[config.mk]
export PLATFORM = ihp-sg13g2
export DESIGN_NAME = physical_transmitter
export DESIGN_NICKNAME = d
export VERILOG_FILES = /design/src/rtl/physical_transmitter.sv
export SDC_FILE = /design/constraint.sdc
export NUM_CORES = 1
export LEC_CHECK = 0
export ABC_AREA = 1
export BUFFER_PORTS_ARGS = -buffer_cell sg13g2_buf_2
export CORE_AREA = 22 22 123 126
export DETAILED_ROUTE_END_ITERATION = 7
export DIE_AREA = 0 0 145 148
export GPL_TIMING_DRIVEN = 0
export PLACE_DENSITY = 0.5
export SYNTH_ARGS = -nofsm -noshare
export SYNTH_HDL_FRONTEND = slang
export SYNTH_SLANG_ARGS = --single-unit
[constraint.sdc]
create_clock -name clk -period 1.8 [get_ports clk]
set_input_delay 0.36 -clock clk [delete_from_list [all_inputs] [get_ports clk]]
set_output_delay 0.36 -clock clk [all_outputs]
set_load 0.03 [all_outputs]
[src/rtl/physical_transmitter.sv]
// QPSK baseband transmitter: SOF preamble + payload + zero gap, Gray-mapped I/Q held SPS samples.
// Optional TX_UNDERRUN_PAD_EN: pad starved payload fetches with symbol 00 and flag a sticky underrun.
module physical_transmitter #(
  parameter int unsigned SPS         = 8,
  parameter int unsigned AMP         = 512,
  parameter int unsigned PAYLOAD_LEN = 63,
  parameter int unsigned GAP_SYMBOLS = 4
) (
  input  logic        clk,
  input  logic        rst,
  input  logic        in_valid,
  input  logic [1:0]  in_data,
  output logic        in_ready,
  output logic        out_valid,
  input  logic        out_ready,
  output logic [23:0] out_data,
`ifdef TX_UNDERRUN_PAD_EN
  output logic        underrun,
`endif
  output logic        busy
);

  localparam int unsigned SOF_LEN = 26;
  localparam int unsigned SPS_W   = (SPS > 1) ? $clog2(SPS) : 1;
  localparam int unsigned MAX_SYM = (PAYLOAD_LEN > SOF_LEN) ? PAYLOAD_LEN : SOF_LEN;
  localparam int unsigned CNT_W   = $clog2(MAX_SYM + GAP_SYMBOLS + 1);

  localparam logic [25:0] SOF_I = 26'h3278428;
  localparam logic [25:0] SOF_Q = 26'h272d17d;
  localparam logic [11:0] AMP_P = 12'(AMP);
  localparam logic [11:0] AMP_N = 12'(0 - AMP);

  localparam logic [1:0] IDLE     = 2'd0;
  localparam logic [1:0] PREAMBLE = 2'd1;
  localparam logic [1:0] PAYLOAD  = 2'd2;
  localparam logic [1:0] GAP      = 2'd3;

  logic [1:0]       state, state_nxt;
  logic [SPS_W-1:0] sps_cnt, sps_nxt;
  logic [CNT_W-1:0] sym_cnt, sym_nxt;
  logic [1:0]       cur_sym, cur_nxt;
  logic             out_valid_nxt, busy_nxt;
  logic [23:0]      out_data_nxt;
  logic             advance, last_sample, fetch_ok;
  logic [1:0]       fetch_sym;
  logic [4:0]       sof_idx;
`ifdef TX_UNDERRUN_PAD_EN
  logic             underrun_nxt;
`endif

  function automatic logic [23:0] map_sym(input logic neg_i, input logic neg_q);
    map_sym = {(neg_i ? AMP_N : AMP_P), (neg_q ? AMP_N : AMP_P)};
  endfunction

  assign advance     = ~out_valid | out_ready;
  assign last_sample = (sps_cnt == SPS_W'(SPS - 1));
  assign sof_idx     = 5'(5'd25 - 5'(sym_cnt));
  // Handshake offered only at a symbol fetch the output stage can take
  assign in_ready    = ~rst & (state == PAYLOAD) & (sps_cnt == '0) & advance;

  // State and output registers
  always_ff @(posedge clk) begin
    if (rst) begin
      state     <= IDLE;
      sps_cnt   <= '0;
      sym_cnt   <= '0;
      cur_sym   <= '0;
      out_valid <= 1'b0;
      out_data  <= '0;
      busy      <= 1'b0;
`ifdef TX_UNDERRUN_PAD_EN
      underrun  <= 1'b0;
`endif
    end else begin
      state     <= state_nxt;
      sps_cnt   <= sps_nxt;
      sym_cnt   <= sym_nxt;
      cur_sym   <= cur_nxt;
      out_valid <= out_valid_nxt;
      out_data  <= out_data_nxt;
      busy      <= busy_nxt;
`ifdef TX_UNDERRUN_PAD_EN
      underrun  <= underrun_nxt;
`endif
    end
  end

  // Payload fetch source: live input, or pad when starved and padding is enabled
  always_comb begin
    fetch_sym = in_data;
    fetch_ok  = in_valid;
`ifdef TX_UNDERRUN_PAD_EN
    if (!in_valid) begin
      fetch_sym = 2'b00;
      fetch_ok  = 1'b1;
    end
`endif
  end

  // Next-state and output-stage load
  always_comb begin
    state_nxt     = state;
    sps_nxt       = sps_cnt;
    sym_nxt       = sym_cnt;
    cur_nxt       = cur_sym;
    out_valid_nxt = out_valid;
    out_data_nxt  = out_data;
`ifdef TX_UNDERRUN_PAD_EN
    underrun_nxt  = underrun;
`endif
    if (advance) out_valid_nxt = 1'b0;

    case (state)
      IDLE: begin
        if (in_valid) begin
          state_nxt = PREAMBLE;
          sps_nxt   = '0;
          sym_nxt   = '0;
        end
      end
      PREAMBLE: begin
        if (advance) begin
          out_valid_nxt = 1'b1;
          out_data_nxt  = map_sym(~SOF_I[sof_idx], ~SOF_Q[sof_idx]);
          sps_nxt       = last_sample ? '0 : sps_cnt + 1'b1;
          if (last_sample) begin
            if (sym_cnt == CNT_W'(SOF_LEN - 1)) begin
              state_nxt = PAYLOAD;
              sym_nxt   = '0;
            end else begin
              sym_nxt = sym_cnt + 1'b1;
            end
          end
        end
      end
      PAYLOAD: begin
        if (advance) begin
          if (sps_cnt == '0) begin
            if (fetch_ok) begin
              cur_nxt       = fetch_sym;
              out_valid_nxt = 1'b1;
              out_data_nxt  = map_sym(fetch_sym[1], fetch_sym[0]);
              sps_nxt       = SPS_W'(1);
`ifdef TX_UNDERRUN_PAD_EN
              if (!in_valid) underrun_nxt = 1'b1;
`endif
            end
          end else begin
            out_valid_nxt = 1'b1;
            out_data_nxt  = map_sym(cur_sym[1], cur_sym[0]);
            sps_nxt       = last_sample ? '0 : sps_cnt + 1'b1;
            if (last_sample) begin
              if (sym_cnt == CNT_W'(PAYLOAD_LEN - 1)) begin
                state_nxt = (GAP_SYMBOLS > 0) ? GAP : IDLE;
                sym_nxt   = '0;
              end else begin
                sym_nxt = sym_cnt + 1'b1;
              end
            end
          end
        end
      end
      default: begin
        if (advance) begin
          out_valid_nxt = 1'b1;
          out_data_nxt  = '0;
          sps_nxt       = last_sample ? '0 : sps_cnt + 1'b1;
          if (last_sample) begin
            if (sym_cnt == CNT_W'(GAP_SYMBOLS - 1)) begin
              state_nxt = IDLE;
              sym_nxt   = '0;
            end else begin
              sym_nxt = sym_cnt + 1'b1;
            end
          end
        end
      end
    endcase

    // Busy until the frame is over and its last sample has left the output stage
    busy_nxt = (state_nxt != IDLE) | out_valid_nxt;
  end

endmodule

==> impl_metrics.tcl, run 1 <==
set metrics [dict create \
    io_buffer_count 14 \
    worst_slew_pin_slew_ns 0.209 \
    drv_cap 0 \
    power_frac_comb_pct 25.2 \
    p_leak_nw 454 \
    slew_viol_final 0 \
    ant_nets 0 \
    taps 0 \
    synthCells 206 \
    syn_avg_cell_area_um2 12.1 \
    clk_pin_slew_worst_paths_ns 0.04 \
    ys_seq_area_share_pct 37.3 \
    grt_overflow 0 \
    pwr-share-seq_pct 56.9 \
    relSlewSlack_pct 91.7 \
    ir_worst_vdd_mv 2.63 \
    arrival_ns 1.03 \
    netSwitchingFraction_pct 27.1 \
    cts_tree "done" \
    vias 1183 \
    htree_levels 2 \
    fmax_mhz 720 \
    ys_types 29 \
    crit_fanout 8 \
    timing.final.crit_share_pct 77.2 \
    pwr-share-clk_pct 17.9 \
    post_drt_wl_per_cell_um 17.4 \
    via_per_inst 4.50 \
    drtIter0Drc 45 \
    syn_area_mm2 0.00249 \
    ys_top_cells_by_area "dfrbpq_1 37%, nand2_1 14%, buf_1 6.1%, nor2_1 6.1%, a21oi_1 5.5%" \
    rsz0062_at_grt "false" \
    hold_class "reg -> reg" \
    grt_max_degree 9 \
    diodes 0 \
    critPathCaptureType "primary output" \
    worstPathRequired_ns 1.44 \
    insertion_delay_ns 0.19 \
    total_power_mw 1.14 \
    startpoint "rst" \
    drc 0 \
    yosys-top-cells-count "49 x nand2_1, 22 x inv_1, 21 x buf_1, 21 x nor2_1, 19 x dfrbpq_1" \
    crit_path_start_kind "input port" \
    hold_viol 0 \
    yosysMostFrequentCell "nand2_1" \
    synth_seq_cells 19 \
    start_util_pct 24.3 \
    ys_warn_count 1 \
    synth-main-ff-cell "dfrbpq_1" \
    post-dp-hpwl_mm 3.89 \
    routed_wl_mm 4.57 \
    nets 270 \
    fin_skew_ns 0.00551 \
    grt_pass1_vias 1306 \
    n_fill_cell 764 \
    fin_crit_ns 1.39 \
    post_cts_resize_count 0 \
    grtUsageTotal_pct 3.17 \
    worst_slack_ns 0.410 \
    r2r-end "sym_cnt[4]" \
    setup_viol 0 \
    num_rows 27 \
    drive_above_1_share_pct 14.8 \
    reg2reg_from "sym_cnt[0]" \
    cts.path.max_buffers 2 \
    postCtsHoldBufs 0 \
    antenna_found_initial 0 \
    cts_setup_buffers 0 \
    cts_made_buffers 5 \
    netlist.area_leader.share_pct 37.3 \
    die-area_mm2 0.0215 \
    synth_top_cell_by_area "dfrbpq_1" \
    r2r_setup_slack_ns 0.67 \
    drv_fanout 0 \
    fin_setup_tns_ns 0 \
    core_area_mm2 0.0103 \
    die_width_um 145 \
    place_ws_ns 0.381 \
    die_h_um 148 \
    p_sw_mw 0.310 \
    power.density_mw_per_mm2 385 \
    r2r_cells 7 \
    firstDrtPassIters 4 \
    cts.sinks 19 \
    ioPinCount 33 \
    area_delta_synth_final_pct 19.0 \
    endpoint "in_ready" \
    clockRootBuffer "buf_4" \
    crit_type "in -> out" \
    status "completed" \
    grt_first_pass_wirelength_mm 7.64 \
    gp_congestion 0.505 \
    intPower_mw 0.832 \
]
power groups by stage:
stage	clock (mW)	sequential [mW]	combinational, mW
4_1_cts	0.218	0.650	0.292
6_report	0.205	0.650	0.288
5_1_grt	0.232	0.654	0.324
2_1_floorplan	0	0.675	0.198
3_3_place_gp	0	0.658	0.288
3_5_place_dp	0	0.657	0.291
cell families after synthesis:
logic type / share of synthesized area, %
simple gates: 34.7
buf+inv: 13.7
xor+xnor: 3.49
compound gates: 10.3
other cells: 0.582
flops: 37.3
critical path: stages:
cell and delay [ns]:
buf_2 0.10, inv_1 0.06, buf_4 0.10, buf_1 0.16, and2_1 0.13, buf_2 0.11
cell usage in the layout (no fill, tap or decap), types with 2 or more instances in the layout:
cell type and count:
nand2b_1 3, inv_1 23, a21oi_1 15, tiehi 19, buf_4 6, nor2b_1 3
buf_2 15, nor3_2 2, tielo 18, o21ai_1 10, nor2_1 21, nand3_1 8
dfrbpq_1 19, nand2_1 49, nand2_2 5, nor2b_2 2, nor3_1 3, inv_4 2
xnor2_1 5, buf_1 23, nor2_2 4
worst min path at each step:
stage / start / to / slack [ns] / depth (start not counted)
after floorplan: cur_sym[0] / cur_sym[0] / 0.27 / 2
after global placement: cur_sym[0] / cur_sym[0] / 0.29 / 2
after detailed placement: cur_sym[0] / cur_sym[0] / 0.29 / 2
after CTS: cur_sym[1] / cur_sym[1] / 0.30 / 2
after global routing: cur_sym[1] / cur_sym[1] / 0.31 / 2
final: cur_sym[1] / cur_sym[1] / 0.30 / 2
area by class of cell:
type | count | area, µm² | share of cell area, %
Buffer | 24 | 200 | 6.72
Clock buffer | 5 | 72.6 | 2.44
Clock inverter | 1 | 5.44 | 0.183
Inverter | 24 | 142 | 4.77
Multi-Input combinational cell | 137 | 1210 | 40.7
Sequential cell | 19 | 931 | 31.4
Tie cell | 37 | 269 | 9.05
Timing Repair Buffer | 16 | 142 | 4.77
sequential cells by signal, summed over array words and instances, names as in the netlist:
| register | flops |
|---|---|
| busy | 1 |
| cur_sym | 2 |
| out_data | 3 |
| out_valid | 1 |
| sps_cnt | 3 |
| state | 2 |
| sym_cnt | 7 |
per-layer routing:
metal / wire, µm / global-route usage [%]
Metal5: 0 / 0
Metal4: 26 / 0
Metal3: 2160 / 5.25
Metal2: 2390 / 7.77
metrics by stage:
step           utilization [%]  cells  instance area (µm²)  hold WS, ns
3_5_place_dp              28.1    257                 2890        0.289
2_1_floorplan                -    241                 2750        0.271
5_1_grt                   28.9    263                 2970        0.309
6_report                  28.9    263                 2970        0.296
3_3_place_gp              28.0    255                 2880        0.288
4_1_cts                   28.9    263                 2970        0.302
(Power assumes the default switching activity.)
==> run 2, diff against run 1 <==
==> constraint.sdc (replaced) <==
create_clock -name clk -period 1.3 [get_ports clk]
set_input_delay 0.26 -clock clk [delete_from_list [all_inputs] [get_ports clk]]
set_output_delay 0.26 -clock clk [all_outputs]
set_load 0.03 [all_outputs]
==> run 2 against run 1 <==
Compared with the run above:
- via count rose by 1.7%
- worst hold slack got worse by 0.033 ns
- clock skew barely moved
- critical path type is now reg -> out
- critical path depth did not move
- die area did not move
- clock-buffer cell count did not move
- highest routed layer unchanged
- design area rose by 0.73%
==> impl_metrics.tcl, run 2 (same netlist as run 1, synthesis figures left out) <==
set metrics [dict create \
    hp-start "rst" \
    vias 1203 \
    insertion_delay_ns 0.19 \
    arrival_ns 0.95 \
    io_buffer_count 14 \
    start_util_pct 24.3 \
    grt_max_degree 9 \
    cts.path.max_buffers 2 \
    grt_pass1_vias 1308 \
    nets 273 \
    timing.final.crit_share_pct 92.8 \
    cts_tree "done" \
    grt_overflow 0 \
    pwr-share-clk_pct 17.9 \
    drv_cap 0 \
    wl_metal3_mm 2.18 \
    holdWs_ns 0.263 \
    cts_made_buffers 5 \
    layout_common_cells "49 x nand2_1, 26 x buf_1, 23 x inv_1, 21 x nor2_1" \
    fin_crit_ns 1.21 \
    worstPathRequired_ns 1.04 \
    rsz0062_at_grt "false" \
    via_per_inst 4.52 \
    core_area_mm2 0.0103 \
    fmax_mhz 829 \
    htree_levels 2 \
    largest_reg_flops 7 \
    pwr-share-seq_pct 56.5 \
    ant_nets 0 \
    num_rows 27 \
    crit_path_start_kind "register" \
    ir_worst_vdd_mv 3.65 \
    drc 0 \
    drv_fanout 0 \
    p_leak_nw 452 \
    metal4_length_um 30 \
    diodes 0 \
    final_common_cell "nand2_1" \
    slew_viol_final 0 \
    hold_class "in -> reg" \
    worst_slew_pin_slew_ns 0.203 \
    post_drt_wl_per_cell_um 17.4 \
    setup_viol 0 \
    status "completed" \
    crit_fanout 4 \
    taps 0 \
    postCtsHoldBufs 0 \
    die-area_mm2 0.0215 \
    power_frac_comb_pct 25.6 \
    multiInputGateArea_mm2 0.00121 \
    grt_first_pass_wirelength_mm 7.68 \
    antenna_found_initial 0 \
    cts.sinks 19 \
    drtIter0Drc 60 \
    drive_above_1_share_pct 14.7 \
    ioPinCount 33 \
    post_cts_resize_count 0 \
    clk_pin_slew_worst_paths_ns 0.04 \
    area_delta_synth_final_pct 19.9 \
    firstDrtPassIters 4 \
    critPathCaptureType "primary output" \
    fin_skew_ns 0.00540 \
    grtUsageTotal_pct 3.20 \
    reg2reg_from "sym_cnt[0]" \
    clockRootBuffer "buf_4" \
    power.density_mw_per_mm2 533 \
    p_sw_mw 0.434 \
    netSwitchingFraction_pct 27.3 \
    crit_type "reg -> out" \
    n_fill_cell 765 \
    final-seq-area_um2 931 \
    regMostFlops "sym_cnt" \
    post-dp-hpwl_mm 3.89 \
    largestRegisters "sym_cnt x7, out_data x3, sps_cnt x3" \
    wl_metal2_mm 2.43 \
    startpoint "state[1]" \
    hold_viol 0 \
    die_width_um 145 \
    routed_wl_mm 4.64 \
    gp_congestion 0.505 \
    die_h_um 148 \
    intPower_mw 1.16 \
    relSlewSlack_pct 91.9 \
    fin_setup_tns_ns 0 \
]
run 2: changes by cell type in the layout (fill, tap and decap cells not counted), sizes merged:
cell / before / now
buf: 45 / 48
run 2: worst max-delay path: stages (launching register included):
cell and delay [ns]:
dfrbpq_1 0.24, inv_4 0.05, nor2_2 0.07, inv_1 0.04, nor3_1 0.12, and2_1 0.12, buf_2 0.11
run 2: what timing repair did:
item                       4_1_cts  5_1_grt
gates cloned                     0        0
setup buffers                    1        2
pin swaps                        1        1
setup endpoints to repair        1        1
run 2: metal layers:
layer | track usage (%) | vias to the layer above | share of wire [%]
Metal5 | 0 | - | 0
Metal4 | 0 | 0 | 0.65
Metal3 | 5.28 | 6 | 47
Metal2 | 7.84 | 478 | 52
Metal1 | - | 719 | -
run 2: worst paths after layout:
kind | depth (start not counted) | slack (ns) | to
max | 6 | 0.09 | in_ready
max reg2reg | 7 | 0.18 | sym_cnt[4]
min reg2reg | 2 | 0.30 | cur_sym[1]
min | 2 | 0.26 | out_data[21]
run 2: layout make-up:
type | instances | area share, %
multi-input combinational | 137 | 40.4
tie | 37 | 8.98
buffer | 24 | 6.67
sequential | 19 | 31.1
inverter | 24 | 4.73
timing repair buffer | 19 | 5.46
clock inverter | 1 | 0.182
clock buffer | 5 | 2.43
run 2: power by group through the flow:
stage	Sequential, mW	Combinational (mW)	Clock, mW
finish	0.900	0.408	0.285
global route	0.905	0.459	0.321
CTS	0.900	0.404	0.302
detailed placement	0.910	0.402	0
global placement	0.911	0.398	0
floorplan	0.934	0.273	0
run 2: per-stage QoR:
step	setup WS, ns	area [µm²]	std cells	total power, mW	util, %
global placement	0.115	2880	255	1.31	28.0
finish	0.0940	2990	266	1.59	29.1
global route	0.0185	2990	266	1.69	29.1
detailed placement	0.0812	2890	257	1.31	28.1
floorplan	0.324	2750	241	1.21	-
CTS	0.0222	2980	264	1.61	28.9
==> run 3, diff against run 2 <==
--- a/config.mk
+++ b/config.mk
@@ -11,7 +11,7 @@
 export DETAILED_ROUTE_END_ITERATION = 7
 export DIE_AREA = 0 0 145 148
 export GPL_TIMING_DRIVEN = 0
-export PLACE_DENSITY = 0.5
+export PLACE_DENSITY = 0.51
 export SYNTH_ARGS = -nofsm -noshare
 export SYNTH_HDL_FRONTEND = slang
 export SYNTH_SLANG_ARGS = --single-unit
==> constraint.sdc (replaced) <==
create_clock -name clk -period 1.1 [get_ports clk]
set_input_delay 0.22 -clock clk [delete_from_list [all_inputs] [get_ports clk]]
set_output_delay 0.22 -clock clk [all_outputs]
set_load 0.03 [all_outputs]
==> run 3 against run 2 <==
Compared with the run above:
- wire length increased by 5.2%
- sequential share of layout area decreased by 0.97 points
- sequential cell count is the same
- power increased by 20%
- first-iteration DRC count decreased by 22%
- combinational power grew 24%
- core utilization increased by 1.3 points
- clock power up 18%
- sequential power increased by 19%
- non-clock buffer count grew 8
- die area unchanged
==> impl_metrics.tcl, run 3 (same netlist as run 1, synthesis figures left out) <==
set metrics [dict create \
    status "completed" \
    fin_crit_ns 1.08 \
    power_frac_comb_pct 26.5 \
    r2r_cells 10 \
    start_util_pct 24.3 \
    busiest_layer "Metal2" \
    min_to "sym_cnt[2]" \
    r2r_setup_slack_ns 0.06 \
    intPower_mw 1.38 \
    die_h_um 148 \
    power.density_mw_per_mm2 612 \
    via_per_inst 4.70 \
    critPathMaxStageDelay_ns 0.22 \
    slew_viol_final 0 \
    path_cells "inv_4 -> nor2_2 -> inv_2 -> nor3_2 -> and2_1 -> buf_8" \
    use_metal2_pct 8.50 \
    hold_class "in -> reg" \
    grt_overflow 0 \
    die_width_um 145 \
    gr-usage-metal4_pct 0 \
    p_sw_mw 0.525 \
    netSwitchingFraction_pct 27.5 \
    ir_worst_vdd_mv 4.33 \
    rsz0062_at_grt "true" \
    largest_reg_flops 7 \
    metal4_length_um 123 \
    setup_viol 0 \
    wl_metal3_mm 2.18 \
    die-area_mm2 0.0215 \
    io_buffer_count 14 \
    post_drt_wl_per_cell_um 17.8 \
    arrival_ns 0.86 \
    instances_no_fill 274 \
    num_rows 27 \
    hp-start "rst" \
    relSlewSlack_pct 93.4 \
    pwr-share-seq_pct 55.9 \
    layout_common_cells "45 x nand2_1, 29 x buf_1, 21 x inv_1, 20 x nor2_1, 19 x tiehi" \
    slowest_stage "dfrbpq_2" \
    drtIter0Drc 47 \
    drc 0 \
    crit_type "reg -> out" \
    place_ws_ns -0.0386 \
    worst_slack_ns 0.0217 \
    regMostFlops "sym_cnt" \
    ant_nets 0 \
    cts.sinks 19 \
    nets 281 \
    grtUsageTotal_pct 3.28 \
    post-dp-hpwl_mm 3.88 \
    vias 1287 \
    taps 0 \
    worstPathRequired_ns 0.88 \
    cts_tree "done" \
    place_inst 257 \
    crit_fanout 4 \
    grt_pass1_vias 1320 \
    reg2reg_from "state[1]" \
    cts.path.max_buffers 2 \
    grt_max_degree 9 \
    ioPinCount 33 \
    drv_cap 0 \
    routed_wl_mm 4.88 \
    crit_buf_inv 3 \
    fmax_mhz 927 \
    cpLargestDelayFamily "simple AND/OR/NAND/NOR gates" \
    insertion_delay_ns 0.19 \
    core_area_mm2 0.0103 \
    gp_congestion 0.497 \
    crit_path_start_kind "register" \
    metal3_usage_pct 5.09 \
    cts_made_buffers 5 \
    r2r-end "sym_cnt[4]" \
    pwr-share-clk_pct 17.6 \
    htree_levels 2 \
    drive_above_1_share_pct 21.2 \
    clockRootBuffer "buf_4" \
    critPathCaptureType "primary output" \
    worst_slew_pin_slew_ns 0.165 \
    firstDrtPassIters 4 \
    fin_skew_ns 0.00338 \
    whs_path_depth 2 \
    final_common_cell "nand2_1" \
    clk_pin_slew_worst_paths_ns 0.04 \
    largestRegisters "sym_cnt x7, out_data x3, sps_cnt x3" \
    timing.final.crit_share_pct 98.0 \
    antenna_found_initial 0 \
    wl_metal2_mm 2.55 \
    p_leak_nw 453 \
    drv_fanout 0 \
    hold_viol 0 \
    n_fill_cell 726 \
    grt_first_pass_wirelength_mm 7.83 \
    area_delta_synth_final_pct 25.2 \
    diodes 0 \
    postCtsHoldBufs 0 \
]
run 3: cell count changes in the layout (fill, tap and decap cells not counted), moves of 3 or more:
cell,before,now
nand2_2,5,9
dfrbpq_2,0,6
dfrbpq_1,19,13
buf_1,26,29
nand2_1,49,45
run 3: metrics by stage:
stage          util (%)  hold WS, ns  TNS (ns)  cell area [µm²]  power (mW)
2_1_floorplan         -        0.271         0             2750        1.43
3_3_place_gp       28.0        0.286    -0.133             2880        1.55
3_5_place_dp       28.1        0.292    -0.118             2890        1.55
4_1_cts            29.7        0.220         0             3060        1.92
5_1_grt            30.4        0.216   -0.0559             3120        2.01
6_report           30.4        0.225         0             3120        1.91
run 3: repair_timing:
action,4_1_cts,5_1_grt
gates resized for setup,10,10
endpoints found under the setup margin,5,11
setup buffers,6,5
endpoints found under the hold margin,0,0
pin swaps,5,3
run 3: routing by layer:
layer   part of all wire, %  up-vias
Metal4                  2.5        3
Metal1                    -      737
Metal3                   45       28
Metal5                 0.41        -
Metal2                   52      519
run 3: worst max-delay path by stage:
stage                           from         end  slack (ns)  cells after the start
after floorplan            out_valid  sym_cnt[4]        0.15                      8
after global placement     out_ready  sym_cnt[4]       -0.04                     10
after detailed placement         rst    in_ready       -0.04                      6
after CTS                 sps_cnt[0]    in_ready       0.006                      5
after global routing        state[1]    in_ready       -0.04                      6
final                       state[1]    in_ready        0.02                      6
run 3: area by class of cell:
type	instances	area [µm²]	area share [%]
sequential	19	942	30.2
tie	37	269	8.60
clock buffer	5	72.6	2.32
inverter	24	145	4.65
buffer	24	200	6.39
multi-input combinational	137	1230	39.5
timing repair buffer	27	256	8.19
clock inverter	1	5.44	0.174
run 3: power groups by stage:
stage                     registers [mW]  logic (mW)  clock network, mW
after floorplan                     1.10       0.323                  0
after global placement              1.08       0.470                  0
after detailed placement            1.08       0.476                  0
after CTS                           1.07       0.492              0.357
after global routing                1.07       0.561              0.375
final                               1.07       0.507              0.336
